**src/rtl/uart_pkg.sv**
```systemverilog
// uart_pkg: definitions shared by the UART receiver and transmitter.
//   uartState_e : 2-bit FSM state encoding used by both directions
//   DATA_BITS   : payload width of one frame
package uart_pkg;

    typedef enum logic [1:0] {
        IDLE      = 2'b00,
        START_BIT = 2'b01,
        DATA      = 2'b10,
        STOP_BIT  = 2'b11
    } uartState_e;

    localparam int DATA_BITS = 8;

endpackage

```
**src/rtl/uart_rx_filter.sv**
```systemverilog
// uart_rx_filter: brings the asynchronous rx pin into the clk domain and
// produces the bit decision used by the receiver FSM.
//   clk, rst : clock, asynchronous active-high reset
//   rx       : raw serial pin (idle high)
//   rxS      : synchronised line level, used for edge/idle detection
//   rxBit    : bit decision used when sampling start/data/stop bits
// Build option UART_RX_MAJORITY_VOTE_EN: rxBit is the majority of the
// last three rxS samples (single-cycle glitches rejected, one extra
// cycle of latency on rxS). Without it rxBit is rxS.
module uart_rx_filter (
    input  logic clk,
    input  logic rst,
    input  logic rx,
    output logic rxS,
    output logic rxBit
);

    // Reset to the idle level so leaving reset never looks like a start bit.
    logic [1:0] sync;

    always_ff @(posedge clk or posedge rst) begin
        if (rst) begin
            sync <= 2'b11;
        end else begin
            sync <= {sync[0], rx};
        end
    end

`ifdef UART_RX_MAJORITY_VOTE_EN
    // hist[0] is the current rxS, hist[2:1] the two previous samples.
    logic [2:0] hist;

    always_ff @(posedge clk or posedge rst) begin
        if (rst) begin
            hist <= 3'b111;
        end else begin
            hist <= {hist[1:0], sync[1]};
        end
    end

    assign rxS   = hist[0];
    assign rxBit = (hist[0] & hist[1]) | (hist[0] & hist[2]) | (hist[1] & hist[2]);
`else
    assign rxS   = sync[1];
    assign rxBit = sync[1];
`endif

endmodule

```
**src/rtl/uart_rx.sv**
```systemverilog
// uart_rx: 8N1 serial receiver sharing the transmitter's baud setting.
//   clk, rst      : clock, asynchronous active-high reset
//   cyclesPerBit  : clock cycles per bit (>= 4, static while busy)
//   rx            : serial line, asynchronous, idle high
//   dataOut       : last correctly received byte
//   dataAvailable : one-cycle strobe, dataOut just updated
//   framingError  : one-cycle strobe, stop bit sampled low
//   busy          : high whenever the FSM is not IDLE
// Build option UART_RX_MAJORITY_VOTE_EN is handled inside uart_rx_filter.
//
// state     | meaning
// ----------+-----------------------------------------------------------
// IDLE      | line idle, counters held at 0, waiting for rxS low
// START_BIT | wait half a bit, confirm start bit is still low
// DATA      | sample 8 data bits LSB first, one per bit period
// STOP_BIT  | sample stop bit; if low, report and wait for line release
module uart_rx
    import uart_pkg::*;
#(
    parameter int CLOCK_SCALE_BITS = 16
) (
    input  logic                        clk,
    input  logic                        rst,
    input  logic [CLOCK_SCALE_BITS-1:0] cyclesPerBit,
    input  logic                        rx,
    output logic [DATA_BITS-1:0]        dataOut,
    output logic                        dataAvailable,
    output logic                        framingError,
    output logic                        busy
);

    localparam logic [CLOCK_SCALE_BITS-1:0] ONE = 1;

    logic                        rxS;
    logic                        rxBit;
    uartState_e                  state;
    logic [CLOCK_SCALE_BITS-1:0] count;
    logic [2:0]                  bitCounter;
    logic [DATA_BITS-1:0]        shift;
    logic                        inBreak;
    logic [CLOCK_SCALE_BITS-1:0] halfBit;
    logic [CLOCK_SCALE_BITS-1:0] lastCount;

    uart_rx_filter filter (
        .clk   (clk),
        .rst   (rst),
        .rx    (rx),
        .rxS   (rxS),
        .rxBit (rxBit)
    );

    assign halfBit   = cyclesPerBit >> 1;
    // The counter is cleared on the sampling cycle, so a full bit period
    // ends when it reaches cyclesPerBit - 1.
    assign lastCount = cyclesPerBit - ONE;

    // Compares use >= so that a cyclesPerBit change mid-frame can only
    // shorten a bit period, never strand the FSM out of IDLE.
    always_ff @(posedge clk or posedge rst) begin
        if (rst) begin
            state         <= IDLE;
            count         <= '0;
            bitCounter    <= '0;
            shift         <= '0;
            inBreak       <= 1'b0;
            dataOut       <= '0;
            dataAvailable <= 1'b0;
            framingError  <= 1'b0;
            busy          <= 1'b0;
        end else begin
            dataAvailable <= 1'b0;
            framingError  <= 1'b0;
            case (state)
                IDLE: begin
                    count      <= '0;
                    bitCounter <= '0;
                    inBreak    <= 1'b0;
                    if (!rxS) begin
                        state <= START_BIT;
                        busy  <= 1'b1;
                    end else begin
                        busy  <= 1'b0;
                    end
                end
                START_BIT: begin
                    if (count >= halfBit) begin
                        count <= '0;
                        if (rxBit) begin
                            state <= IDLE;
                            busy  <= 1'b0;
                        end else begin
                            state <= DATA;
                        end
                    end else begin
                        count <= count + ONE;
                    end
                end
                DATA: begin
                    if (count >= lastCount) begin
                        count             <= '0;
                        shift[bitCounter] <= rxBit;
                        bitCounter        <= bitCounter + 3'd1;
                        if (bitCounter == 3'd7) begin
                            state <= STOP_BIT;
                        end
                    end else begin
                        count <= count + ONE;
                    end
                end
                STOP_BIT: begin
                    if (inBreak) begin
                        // Framing error already reported; wait for line release.
                        if (rxS) begin
                            state   <= IDLE;
                            busy    <= 1'b0;
                            inBreak <= 1'b0;
                        end
                    end else if (count >= lastCount) begin
                        count <= '0;
                        if (rxBit) begin
                            dataOut       <= shift;
                            dataAvailable <= 1'b1;
                            state         <= IDLE;
                            busy          <= 1'b0;
                        end else begin
                            framingError <= 1'b1;
                            inBreak      <= 1'b1;
                        end
                    end else begin
                        count <= count + ONE;
                    end
                end
                default: begin
                    state <= IDLE;
                    busy  <= 1'b0;
                end
            endcase
        end
    end

endmodule

```
**config.mk**
```make
export PLATFORM = ihp-sg13g2
export DESIGN_NAME = uart_rx
export DESIGN_NICKNAME = d
export VERILOG_FILES = /design/src/rtl/uart_pkg.sv /design/src/rtl/uart_rx_filter.sv /design/src/rtl/uart_rx.sv
export SDC_FILE = /design/constraint.sdc
export NUM_CORES = 1
export LEC_CHECK = 0
export BUFFER_PORTS_ARGS = -buffer_cell sg13g2_buf_2
export CORE_UTILIZATION = 40
export CTS_CLUSTER_SIZE = 6
export DETAILED_ROUTE_END_ITERATION = 10
export GPL_ROUTABILITY_DRIVEN = 0
export PLACE_DENSITY = 0.59
export SLEW_MARGIN = 0
export SYNTH_ARGS = -nofsm -noshare
export SYNTH_HDL_FRONTEND = slang
export SYNTH_SLANG_ARGS = --single-unit
```
**constraint.sdc**
```tcl
create_clock -name clk -period 3.9 [get_ports clk]
set_input_delay 0.78 -clock clk [delete_from_list [all_inputs] [get_ports clk]]
set_output_delay 0.78 -clock clk [all_outputs]
set_load 0.02 [all_outputs]
```
==> Word-level counts from Yosys, hierarchy flattened <==
Cells that the tools add are included.
{ "word_totals": {"ff_bits": 43, "output_inout_bits": 11, "word_cells": 71} }
{ "classes": {"n_addsub": 3, "order_cmp": 4, "n_eq_ne": 10, "mux": 33, "bitwise_logic": 1, "n_reduce_logical": 10} }
{ "ops": {"columns": ["op", "n"], "rows": [
  ["$pmux 16 s4", 1],
  ["$mux 16", 3],
  ["$add 16x1->16 const B", 1],
  ["$ge 16x15->1", 1],
  ["$ge 16x16->1", 1],
  ["$mux 2", 8],
  ["$sub 16x1->16 const B", 1],
  ["$mux 1", 14],
  ["$ne 2x2->1 const B", 5],
  ["$bwmux 8", 1],
  ["$pmux 2 s4", 1],
  ["$pmux 3 s2", 1],
  ["$reduce_and 5->1", 1],
  ["$eq 2x2->1 const B", 2],
  ["$lt 3x4->1 const B", 1],
  ["$reduce_and 2->1", 2],
  ["$reduce_and 4->1", 1],
  ["$reduce_bool 2->1", 2],
  ["$add 3x1->3 const B", 1],
  ["$demux 1 s3", 1],
  ["$eq 3x3->1 const B", 1],
  ["$ge 3x1->1 const B", 1],
  ["$mux 3", 1],
  ["$ne 3x3->1 const B", 1],
  ["8 further kinds", 8]
]} }

==> Longest topological paths before layout <==
Gate-level depths: netlist of run 1.
{ "logic_depth": {"ltp_word": 5, "ltp_mapped": 14} }

==> By module <==
From an unflattened synthesis of run 1, not the netlist that was laid out.
{ "unflattened": {"hier_cells": 377, "hier_area_um2": 5419.3} }
{ "by_module_without_submodules": {"columns": ["module", "n_inst", "cells_per_inst", "area_per_inst_um2"], "rows": [
  ["uart_rx", 1, 371, 5292.3],
  ["uart_rx_filter", 1, 6, 127.0]
]} }

==> Worst setup path after synthesis of run 1 <==
Ideal clock, no wire load.
{ "synth_path": {"path_kind": "in2reg", "from": "input port cyclesPerBit[4]", "to": "register dataOut[0]", "setup_ps": 119, "t_arrival_ps": 2406, "required_ps": 3781, "slack_ps": 1375, "path_stages": 13, "n_path_buf": 3, "cell_sequence": "buf_1 -> nor3_2 -> nand3_1 -> xnor2_1 -> a221oi_1 -> nand3b_1 -> a21o_1 -> a22oi_1 -> or2_1 -> buf_8 -> nand4_1 -> buf_4 -> mux2_1"} }
{ "synth_via": {"elab_chain_cells": 3} }
{ "synth_lines": {"columns": ["item", "line", "rtl"], "rows": [
  ["start, declared", "uart_rx.sv:24", "input logic [CLOCK_SCALE_BITS-1:0] cyclesPerBit,"],
  ["$sub 16x1->16", "uart_rx.sv:55", "assign lastCount = cyclesPerBit - ONE;"],
  ["$ge 16x16->1", "uart_rx.sv:118", "end else if (count >= lastCount) begin"],
  ["$reduce_and 4->1 (no source line)", null, null],
  ["end signal, assigned", "uart_rx.sv:121", "dataOut <= shift;"],
  ["end, declared", "uart_rx.sv:26", "output logic [DATA_BITS-1:0] dataOut,"]
]} }
Every way passes these cells.
A chain may end at the register's enable or synchronous reset.

==> Worst setup path in the final report of run 1 <==
{ "layout_path": {"from": "input port cyclesPerBit[3]", "to": "register dataOut[4]"} }
Same word-level chain as after synthesis.

==> results of run 1 <==
==> per-stage QoR <==
stage | instances | utilization (%) | total power (uW) | hold WS, ns
floorplan | 349 | - | 988 | 0.184
detailed placement | 384 | 43.7 | 1070 | 0.186
global placement | 384 | 43.7 | 1060 | 0.184
finish | 398 | 45.0 | 1250 | 0.197
CTS | 398 | 45.0 | 1260 | 0.198
global route | 398 | 45.0 | 1320 | 0.202
==> worst max path at each step <==
| stage | endpoint | slack (ns) | cells past startpoint |
|---|---|---|---|
| finish | dataOut[4] | 0.92 | 12 |
| global route | dataOut[4] | 0.71 | 12 |
| CTS | dataOut[4] | 0.96 | 12 |
| detailed placement | dataOut[7] | 0.72 | 12 |
| global placement | dataOut[2] | 0.79 | 11 |
| floorplan | dataOut[0] | 1.37 | 13 |
==> flip-flops by register name, summed over array words and instances (netlist names) <==
name / count
count: 16
inBreak: 1
shift: 8
framingError: 1
filter.sync: 2
busy: 1
dataOut: 8
dataAvailable: 1
bitCounter: 3
state: 2
==> worst max-delay path: cells and delay by family <==
kind / cells / cell delay (ns)
mux: 1 / 0.16
compound gates: 4 / 0.58
buf+inv: 2 / 0.30
simple gates: 5 / 1.28
==> synthesized netlist by cell type <==
cell type	instances	area, sq um
a21o_1	5	63.5
a21oi_1	19	172
a21oi_2	1	14.5
a221oi_1	8	116
a22oi_1	9	97.6
and2_1	11	99.8
and3_1	3	38.1
and4_1	3	43.5
buf_1	9	65.3
buf_2	1	9.07
buf_4	1	14.5
buf_8	3	70.8
dfrbpq_1	43	2110
inv_1	25	136
mux2_1	18	327
nand2_1	19	138
nand2b_1	16	145
nand3_1	27	245
nand3b_1	3	38.1
nand4_1	10	109
nor2_1	20	145
nor2b_1	10	90.7
nor3_1	21	191
nor3_2	1	16.3
nor4_1	5	54.4
nor4_2	1	21.8
o21ai_1	27	245
or2_1	9	81.6
or4_1	4	58.1
xnor2_1	13	189
xor2_1	4	58.1
==> routing by layer <==
layer / vias to the layer above / track usage, % / routed length [microns]
Metal1: 1370 / - / -
Metal2: 1132 / 14.7 / 4730
Metal3: 41 / 9.16 / 4080
Metal4: 0 / 0 / 144
Metal5: - / 0 / 0
==> logic make-up after synthesis <==
logic type	after synthesis	share of synthesized area (%)
AND/OR/NAND/NOR	163	29.1
AO/OA/AOI/OAI	69	13.6
flip-flops	43	40.5
buffers and inverters	39	5.69
multiplexers	18	6.28
XOR/XNOR	17	4.75
==> final cells by class <==
cell class / instances / area [sq um] / area share, %
Multi-Input combinational cell: 267 / 2800 / 49.9
Sequential cell: 43 / 2110 / 37.6
Timing Repair Buffer: 49 / 408 / 7.28
Inverter: 25 / 136 / 2.43
Clock buffer: 9 / 131 / 2.33
Clock inverter: 5 / 27.2 / 0.485
==> power by group through the flow <==
| stage | Combinational [uW] | Clock [uW] | Sequential (uW) |
|---|---|---|---|
| floorplan | 215 | 0 | 773 |
| global placement | 275 | 0 | 790 |
| detailed placement | 278 | 0 | 791 |
| CTS | 279 | 194 | 782 |
| global route | 319 | 210 | 795 |
| finish | 279 | 189 | 783 |
==> impl_metrics.json, run 1 <==
{
  "grt_pass1_wl_microns": 15100,
  "fin_ws_ns": 0.921,
  "avgSynthCellArea_sq_um": 14.9,
  "die_area_sq_um": 22200,
  "setup_viol": 0,
  "timing.rr.end": "dataOut[4]",
  "drv_fanout": 0,
  "setup.reg_to_reg.worst_slack_ns": 1.65,
  "grt-ovfl-total": 0,
  "preCtsSetupSlack_ns": 0.722,
  "rsz0062_at_grt": "false",
  "initial_core_util_pct": 41.7,
  "cap_violations": 0,
  "tns_ns": 0,
  "cp_cell_sequence": "buf_2 > nor4_2 > nand4_1 > a21oi_1 > o21ai_1 > a22oi_1 > nand4_1 > a22oi_1 > or2_1 > nand4_1 > buf_1 > mux2_1",
  "ios": 30,
  "powerDensity_nw_per_um2": 223,
  "syn_nets": 368,
  "status": "completed",
  "p_seq_share_pct": 62.6,
  "postRouteAntennaNets": 0,
  "wl_per_cell_microns": 22.5,
  "timing.rr.start": "count[0]",
  "power.switching_uw": 322,
  "timing.fmax_mhz": 336,
  "drc": 0,
  "antenna_found_initial": 0,
  "startpoint_type": "input port",
  "hp-class": "reg2reg",
  "maxSlewViolCount": 0,
  "wirelength_microns": 8950,
  "cts.root.buffer_cell": "buf_4",
  "insertion_delay_ns": 0.23,
  "cts_setup_buffers": 0,
  "maxSlewHeadroom_pct": 79.6,
  "final_common_cell": "dfrbpq_1",
  "p_leak_uw": 0.445,
  "fin_nets": 414,
  "yosys_warnings": 1,
  "rows": 29,
  "clock_skew_ns": 0.00563,
  "grt_max_degree": 9,
  "irDropWorstVdd_mv": 2.11,
  "ys_types": 31,
  "taps": 0,
  "chipHeight_microns": 149,
  "cpMaxStageDelayCell": "nand4_1",
  "via_per_inst": 6.39,
  "whs_path_depth": 0,
  "min_to": "filter.sync[1]",
  "hp-start": "filter.sync[0]",
  "arrival_ns": 3.09,
  "reg2reg_depth": 12,
  "numCtsBuffers": 9,
  "ys_seq_area_share_pct": 40.5,
  "final_cell_area_sq_um": 5610,
  "p_sw_share_pct": 25.7,
  "dieWidth_microns": 149,
  "path_clk_slew_ns": 0.04,
  "vias": 2543,
  "place_hpwl_microns": 6990,
  "critPathLaunch": "cyclesPerBit[3]",
  "htree_levels": 3,
  "cts_resized": 0,
  "tightest_slew_ns": 0.512,
  "drtIter0Drc": 173,
  "drive_gt1_share_pct": 10.3,
  "cts_hold_buf": 0,
  "p_clk_share_pct": 15.1,
  "synth_seq_cells": 43,
  "place_area_sq_um": 5450,
  "crit_fanout": 7,
  "areaGrowthSynthToFinish_pct": 7.82,
  "crit_required_ns": 4.01,
  "clk_path_buf_depth": 2,
  "worst_path_most_repeated_cell": "nand4_1",
  "grt_pass1_vias": 2605,
  "n_antenna_cell": 0,
  "layout_common_cells": "dfrbpq_1, inv_1, buf_2",
  "port_buffers": 29,
  "endpoint_kind": "flop",
  "synth_area_sq_um": 5200,
  "finalHoldViolations": 0,
  "cpPeakStageDelay_ns": 0.37,
  "core_sq_um": 12500,
  "fillers": 797,
  "synth_cells": 349,
  "p_int_uw": 928,
  "finalCritPeriodShare_pct": 76.4,
  "fin_crit_ns": 2.98,
  "power_frac_comb_pct": 22.3,
  "cts_tree": "done",
  "cts.sinks": 43,
  "drt_pre_antenna_iters": 4,
  "track_usage_pct": 5.81,
  "worstSetupPathType": "in2reg"
}
(Power assumes the default switching activity.)
==> run 2, diff against run 1 <==
--- a/config.mk
+++ b/config.mk
@@ -5,12 +5,13 @@
 export SDC_FILE = /design/constraint.sdc
 export NUM_CORES = 1
 export LEC_CHECK = 0
+export ABC_AREA = 1
 export BUFFER_PORTS_ARGS = -buffer_cell sg13g2_buf_2
 export CORE_UTILIZATION = 40
 export CTS_CLUSTER_SIZE = 6
 export DETAILED_ROUTE_END_ITERATION = 10
 export GPL_ROUTABILITY_DRIVEN = 0
-export PLACE_DENSITY = 0.59
+export PLACE_DENSITY = 0.62
 export SLEW_MARGIN = 0
 export SYNTH_ARGS = -nofsm -noshare
 export SYNTH_HDL_FRONTEND = slang
==> constraint.sdc (replaced) <==
create_clock -name clk -period 2.7 [get_ports clk]
set_input_delay 0.54 -clock clk [delete_from_list [all_inputs] [get_ports clk]]
set_output_delay 0.54 -clock clk [all_outputs]
set_load 0.02 [all_outputs]
==> run 2 against run 1 <==
Combinational power is 1% lower. Via count is 3.3% lower. Wire length is 9.8% lower. Flip-flop and latch count stayed put. Area after synthesis is 3.9% lower. Final area is 3.0% lower.
==> impl_metrics.json, run 2 <==
{
  "grt-ovfl-total": 0,
  "tightest_slew_ns": 0.298,
  "power_frac_comb_pct": 18.6,
  "regMostFlops": "count",
  "arrival_ns": 2.56,
  "synth_compound_area_share_pct": 10.6,
  "crit_fanout": 8,
  "cts_tree": "done",
  "irDropWorstVdd_mv": 3.31,
  "dp_cells": 421,
  "synth_comb_area_leader": "simple AND/OR/NAND/NOR gates",
  "cts.root.buffer_cell": "buf_4",
  "final_core_utilization_pct": 44.5,
  "final_common_cell": "nand2_1",
  "wirelength_microns": 8080,
  "status": "completed",
  "p_int_uw": 1140,
  "port_buffers": 29,
  "reg2reg_depth": 23,
  "p_seq_share_pct": 63.1,
  "wl_per_cell_microns": 18.4,
  "finalNonFillerCells": 438,
  "synth.most_common_cell": "nand2_1",
  "drv_fanout": 0,
  "core_sq_um": 12200,
  "cap_violations": 0,
  "drt_pre_antenna_iters": 4,
  "chipHeight_microns": 147,
  "finalHoldViolations": 0,
  "power.switching_uw": 343,
  "p_leak_uw": 0.433,
  "endpoint_kind": "flop",
  "ys_seq_area_share_pct": 42.2,
  "initial_core_util_pct": 40.9,
  "fillers": 788,
  "p_clk_share_pct": 18.3,
  "synth_cells": 379,
  "timing.fmax_mhz": 407,
  "htree_levels": 3,
  "synthTopCellsByArea": "dfrbpq_1, nand2_1, nor2_1",
  "dieWidth_microns": 147,
  "numCtsBuffers": 9,
  "maxSlewHeadroom_pct": 88.1,
  "vias": 2458,
  "largest_reg_flops": 16,
  "hp-start": "filter.sync[0]",
  "taps": 0,
  "powerDensity_nw_per_um2": 272,
  "critPathLaunch": "cyclesPerBit[4]",
  "synth_xor_area_share_pct": 3.20,
  "via_per_inst": 5.61,
  "die_area_sq_um": 21500,
  "n_antenna_cell": 0,
  "synth.top_cell.area_share_pct": 42.2,
  "cts.sinks": 43,
  "timing.rr.start": "count[0]",
  "areaGrowthSynthToFinish_pct": 8.83,
  "yosys_most_used_dff": "dfrbpq_1",
  "antenna_found_initial": 0,
  "reg.largest.list": "count x16, dataOut x8, shift x8",
  "finalCritPeriodShare_pct": 91.0,
  "track_usage_pct": 5.24,
  "postRouteAntennaNets": 0,
  "clock_skew_ns": 0.00764,
  "drive_gt1_share_pct": 14.8,
  "startpoint_type": "input port",
  "cts_hold_buf": 0,
  "rows": 29,
  "insertion_delay_ns": 0.23,
  "yosys_warnings": 1,
  "fin_ws_ns": 0.244,
  "yosys-top-cells-count": "nand2_1, inv_1, dfrbpq_1, nor2_1, o21ai_1",
  "synth_area_sq_um": 5000,
  "synth-simple-area-share_pct": 35.2,
  "path_clk_slew_ns": 0.04,
  "fin_nets": 454,
  "avgSynthCellArea_sq_um": 13.2,
  "drtIter0Drc": 98,
  "ys_types": 26,
  "place_hpwl_microns": 6430,
  "grt_pass1_wl_microns": 13300,
  "hp-class": "reg2reg",
  "ios": 30,
  "whs_path_depth": 0,
  "synth_seq_cells": 43,
  "clk_path_buf_depth": 2,
  "layout_common_cells": "nand2_1, inv_1, nor2_1, dfrbpq_1, buf_2",
  "crit_required_ns": 2.80,
  "setup_viol": 0,
  "worstSetupPathType": "in2reg",
  "synth_top_area_cell": "dfrbpq_1",
  "grt_max_degree": 9,
  "grt_pass1_vias": 2452,
  "fin_crit_ns": 2.46,
  "p_sw_share_pct": 23.1,
  "synthMuxAreaShare_pct": 0,
  "syn_nets": 398,
  "maxSlewViolCount": 0,
  "preCtsSetupSlack_ns": 0.0604,
  "drc": 0
}
-- run 2: cell count changes after synthesis, moves of 7 or more --
cell,change
nor2_1,+23
buf_1,-8
a221oi_1,-8
or2_1,-7
nand2_1,+71
inv_1,+30
nand2b_1,-12
nor2_2,+9
nor3_1,-14
nand2_2,+7
and2_1,-11
mux2_1,-18
-- run 2: kinds of logic after synthesis --
group           count (synthesis)
simple gates                  208
buf+inv                        61
compound gates                 56
flops                          43
xor+xnor                       11
-- run 2: worst max-delay path: stages --
cell,delay (ns)
buf_2,0.07
inv_1,0.07
nand4_1,0.18
nor3_2,0.12
nand4_1,0.14
buf_2,0.11
buf_1,0.06
buf_1,0.06
buf_1,0.07
nor2_1,0.07
xnor2_1,0.12
nor2_1,0.06
a21oi_1,0.07
nand2_1,0.07
nand2_1,0.04
nand2_1,0.05
nand2_1,0.05
nand2_2,0.11
nand2_2,0.05
nand4_1,0.17
buf_1,0.18
o21ai_1,0.10
-- run 2: power groups by stage --
stage | Combinational, uW | Clock [uW] | Sequential [uW]
global placement | 273 | 0 | 946
detailed placement | 273 | 0 | 946
global route | 312 | 304 | 938
floorplan | 252 | 0 | 944
finish | 275 | 271 | 935
CTS | 275 | 279 | 935
-- run 2: through the flow --
stage | power, uW | cell area [sq um] | hold slack (ns) | setup TNS [ns]
2_1_floorplan | 1200 | 5000 | 0.184 | 0
3_3_place_gp | 1220 | 5250 | 0.187 | 0
3_5_place_dp | 1220 | 5250 | 0.187 | 0
4_1_cts | 1490 | 5410 | 0.199 | 0
5_1_grt | 1550 | 5440 | 0.207 | -0.0258
6_report | 1480 | 5440 | 0.197 | 0
-- run 2: area by class of cell --
cell class	instances	area, sq um	share of cell area [%]
clock buffers	9	131	2.40
clock inverters	5	27.2	0.501
inverters	56	307	5.64
multi-input cells	275	2450	45.0
flip-flops and latches	43	2110	38.8
repair buffers	50	419	7.71
-- run 2: path summary, 6_finish.rpt --
| kind | end | slack, ns |
|---|---|---|
| setup / recovery | dataOut[7] | 0.24 |
| hold / removal | filter.sync[1] | 0.20 |
| setup reg to reg | dataOut[7] | 0.86 |
| hold reg to reg | filter.sync[1] | 0.20 |
| max in group asynchronous | count[15] | 1.56 |
| min in group asynchronous | count[1] | 0.58 |
-- run 2: timing repair --
action                                  CTS  global route
gates resized for setup                   0             0
setup buffers                             0             3
endpoints found under the setup margin    0             2
-- run 2: metal layers --
layer	wire, microns	GRT usage [%]	vias up
Metal1	-	-	1367
Metal2	4640	13.7	1060
Metal3	3350	7.96	27
Metal4	77	0	4
Metal5	11	0	-
==> run 3, diff against run 2 <==
--- a/config.mk
+++ b/config.mk
@@ -6,12 +6,13 @@
 export NUM_CORES = 1
 export LEC_CHECK = 0
 export ABC_AREA = 1
-export BUFFER_PORTS_ARGS = -buffer_cell sg13g2_buf_2
 export CORE_UTILIZATION = 40
 export CTS_CLUSTER_SIZE = 6
 export DETAILED_ROUTE_END_ITERATION = 10
+export DONT_BUFFER_PORTS = 1
 export GPL_ROUTABILITY_DRIVEN = 0
-export PLACE_DENSITY = 0.62
+export PLACE_DENSITY = 0.59
+export RECOVER_POWER = 100
 export SLEW_MARGIN = 0
 export SYNTH_ARGS = -nofsm -noshare
 export SYNTH_HDL_FRONTEND = slang
==> run 3 against run 2 <==
Clock skew fell by 0.00057 ns. Clock power barely moved. Sequential power rose by 0.4%. Critical path type unchanged. Critical path depth fell by 4. Final cell count fell by 7.5%. Via count fell by 3.7%. Sequential share of layout area rose by 2.3 points. Core utilization fell by 2.5 points.
==> impl_metrics.json, run 3 (synthesis gave the netlist of run 2 again) <==
{
  "cts.root.buffer_cell": "buf_4",
  "die_area_sq_um": 21500,
  "worstSetupPathType": "in2reg",
  "hp-class": "reg2reg",
  "timing.fmax_mhz": 412,
  "via_per_inst": 5.84,
  "htree_levels": 3,
  "clock_skew_ns": 0.00708,
  "finalHoldViolations": 0,
  "wirelength_microns": 7940,
  "layout_common_cells": "nand2_1, inv_1, nor2_1",
  "drive_gt1_share_pct": 8.15,
  "cts.sinks": 43,
  "rsz0062_at_grt": "false",
  "drv_fanout": 0,
  "wl_per_cell_microns": 19.6,
  "areaGrowthSynthToFinish_pct": 2.76,
  "final_core_utilization_pct": 42.0,
  "postRouteAntennaNets": 0,
  "status": "completed",
  "irDropWorstVdd_mv": 3.78,
  "setup_viol": 0,
  "min_to": "filter.sync[1]",
  "grt_pass1_wl_microns": 13400,
  "grt-ovfl-total": 0,
  "finalNonFillerCells": 405,
  "worst_hold_slack_ns": 0.196,
  "antenna_found_initial": 0,
  "whs_path_depth": 0,
  "endpoint_kind": "flop",
  "largest_reg_flops": 16,
  "clk_path_buf_depth": 2,
  "grt_max_degree": 9,
  "regMostFlops": "count",
  "hp-start": "filter.sync[0]",
  "place_hpwl_microns": 6380,
  "drc": 0,
  "initial_core_util_pct": 40.9,
  "finalCritPeriodShare_pct": 89.9,
  "timing.rr.end": "count[2]",
  "fin_crit_ns": 2.43,
  "p_leak_uw": 0.446,
  "maxSlewViolCount": 0,
  "final_common_cell": "nand2_1",
  "drtIter0Drc": 133,
  "rows": 29,
  "port_buffers": 0,
  "timing.rr.start": "count[0]",
  "vias": 2367,
  "cts_hold_buf": 0,
  "reg.largest.list": "count x16, dataOut x8, shift x8",
  "cap_violations": 0,
  "setup.reg_to_reg.worst_slack_ns": 0.85,
  "track_usage_pct": 5.25,
  "reg2reg_depth": 23,
  "dp_cells": 389,
  "startpoint_type": "input port",
  "ios": 30,
  "core_sq_um": 12200,
  "path_clk_slew_ns": 0.04,
  "crit_required_ns": 2.79,
  "taps": 0,
  "powerDensity_nw_per_um2": 284,
  "insertion_delay_ns": 0.23,
  "crit_fanout": 8,
  "drt_pre_antenna_iters": 4,
  "maxSlewHeadroom_pct": 90.1,
  "dieWidth_microns": 147,
  "arrival_ns": 2.52,
  "numCtsBuffers": 9,
  "cts_tree": "done",
  "chipHeight_microns": 147,
  "n_antenna_cell": 0,
  "tightest_slew_ns": 0.249,
  "grt_pass1_vias": 2382,
  "finalPower_uw": 1460,
  "fin_nets": 421
}
[run 3: changes by cell type in the layout (fill, tap and decap cells not counted)]
cell    change
nor2_2      -3
nor2_1      +3
buf_1       -4
buf_2      -29
[run 3: worst max-delay path: stages]
cell and delay, ns:
inv_1 0.08, nand4_1 0.21, nor3_2 0.14, nand4_1 0.13
buf_2 0.11, nor3_2 0.12, nand3_1 0.17, nand2_1 0.06
nand2_1 0.09, xnor2_1 0.11, nand2_2 0.06, nor2_2 0.06
nand2_2 0.10, nand2_2 0.06, nand4_1 0.09, buf_2 0.13
buf_1 0.14, o21ai_1 0.10
[run 3: through the flow]
step	TNS (ns)	area, sq um	setup WS (ns)
after floorplan	0	5000	0.326
after global placement	0	4970	0.0753
final	0	5130	0.273
after CTS	0	5130	0.195
after global routing	0	5130	0.00719
after detailed placement	-0.108	4970	-0.0337
[run 3: cell type report]
| type | instances | area (sq um) |
|---|---|---|
| clock inverters | 5 | 27.2 |
| fillers | 816 | 7070 |
| repair buffers | 17 | 127 |
| clock buffers | 9 | 131 |
| multi-input cells | 275 | 2430 |
| inverters | 56 | 307 |
| flip-flops and latches | 43 | 2110 |
[run 3: worst max-delay path by stage]
stage,from,to,slack (ns)
after floorplan,cyclesPerBit[0],dataOut[6],0.33
final,cyclesPerBit[3],dataOut[4],0.27
after global placement,cyclesPerBit[3],dataOut[0],0.08
after detailed placement,cyclesPerBit[3],dataOut[4],-0.03
after CTS,cyclesPerBit[3],dataOut[4],0.19
after global routing,cyclesPerBit[3],dataOut[4],0.007
[run 3: timing repair]
| item | CTS | global route |
|---|---|---|
| setup buffers | 0 | 2 |
| resized for setup | 0 | 0 |
| setup endpoints to repair | 0 | 19 |
[run 3: routing by layer]
metal | wire [microns] | vias to the layer above | track usage, % | share of wire (%)
Metal1 | - | 1308 | - | -
Metal2 | 4390 | 1038 | 13.7 | 55
Metal3 | 3460 | 21 | 8.01 | 44
Metal4 | 88 | 0 | 0 | 1.1
Metal5 | 0 | - | 0 | 0
[run 3: power by group]
group	switching [uW]	internal, uW	total, uW
Sequential	26.7	912	939
Combinational	163	84.2	247
Clock	144	128	273
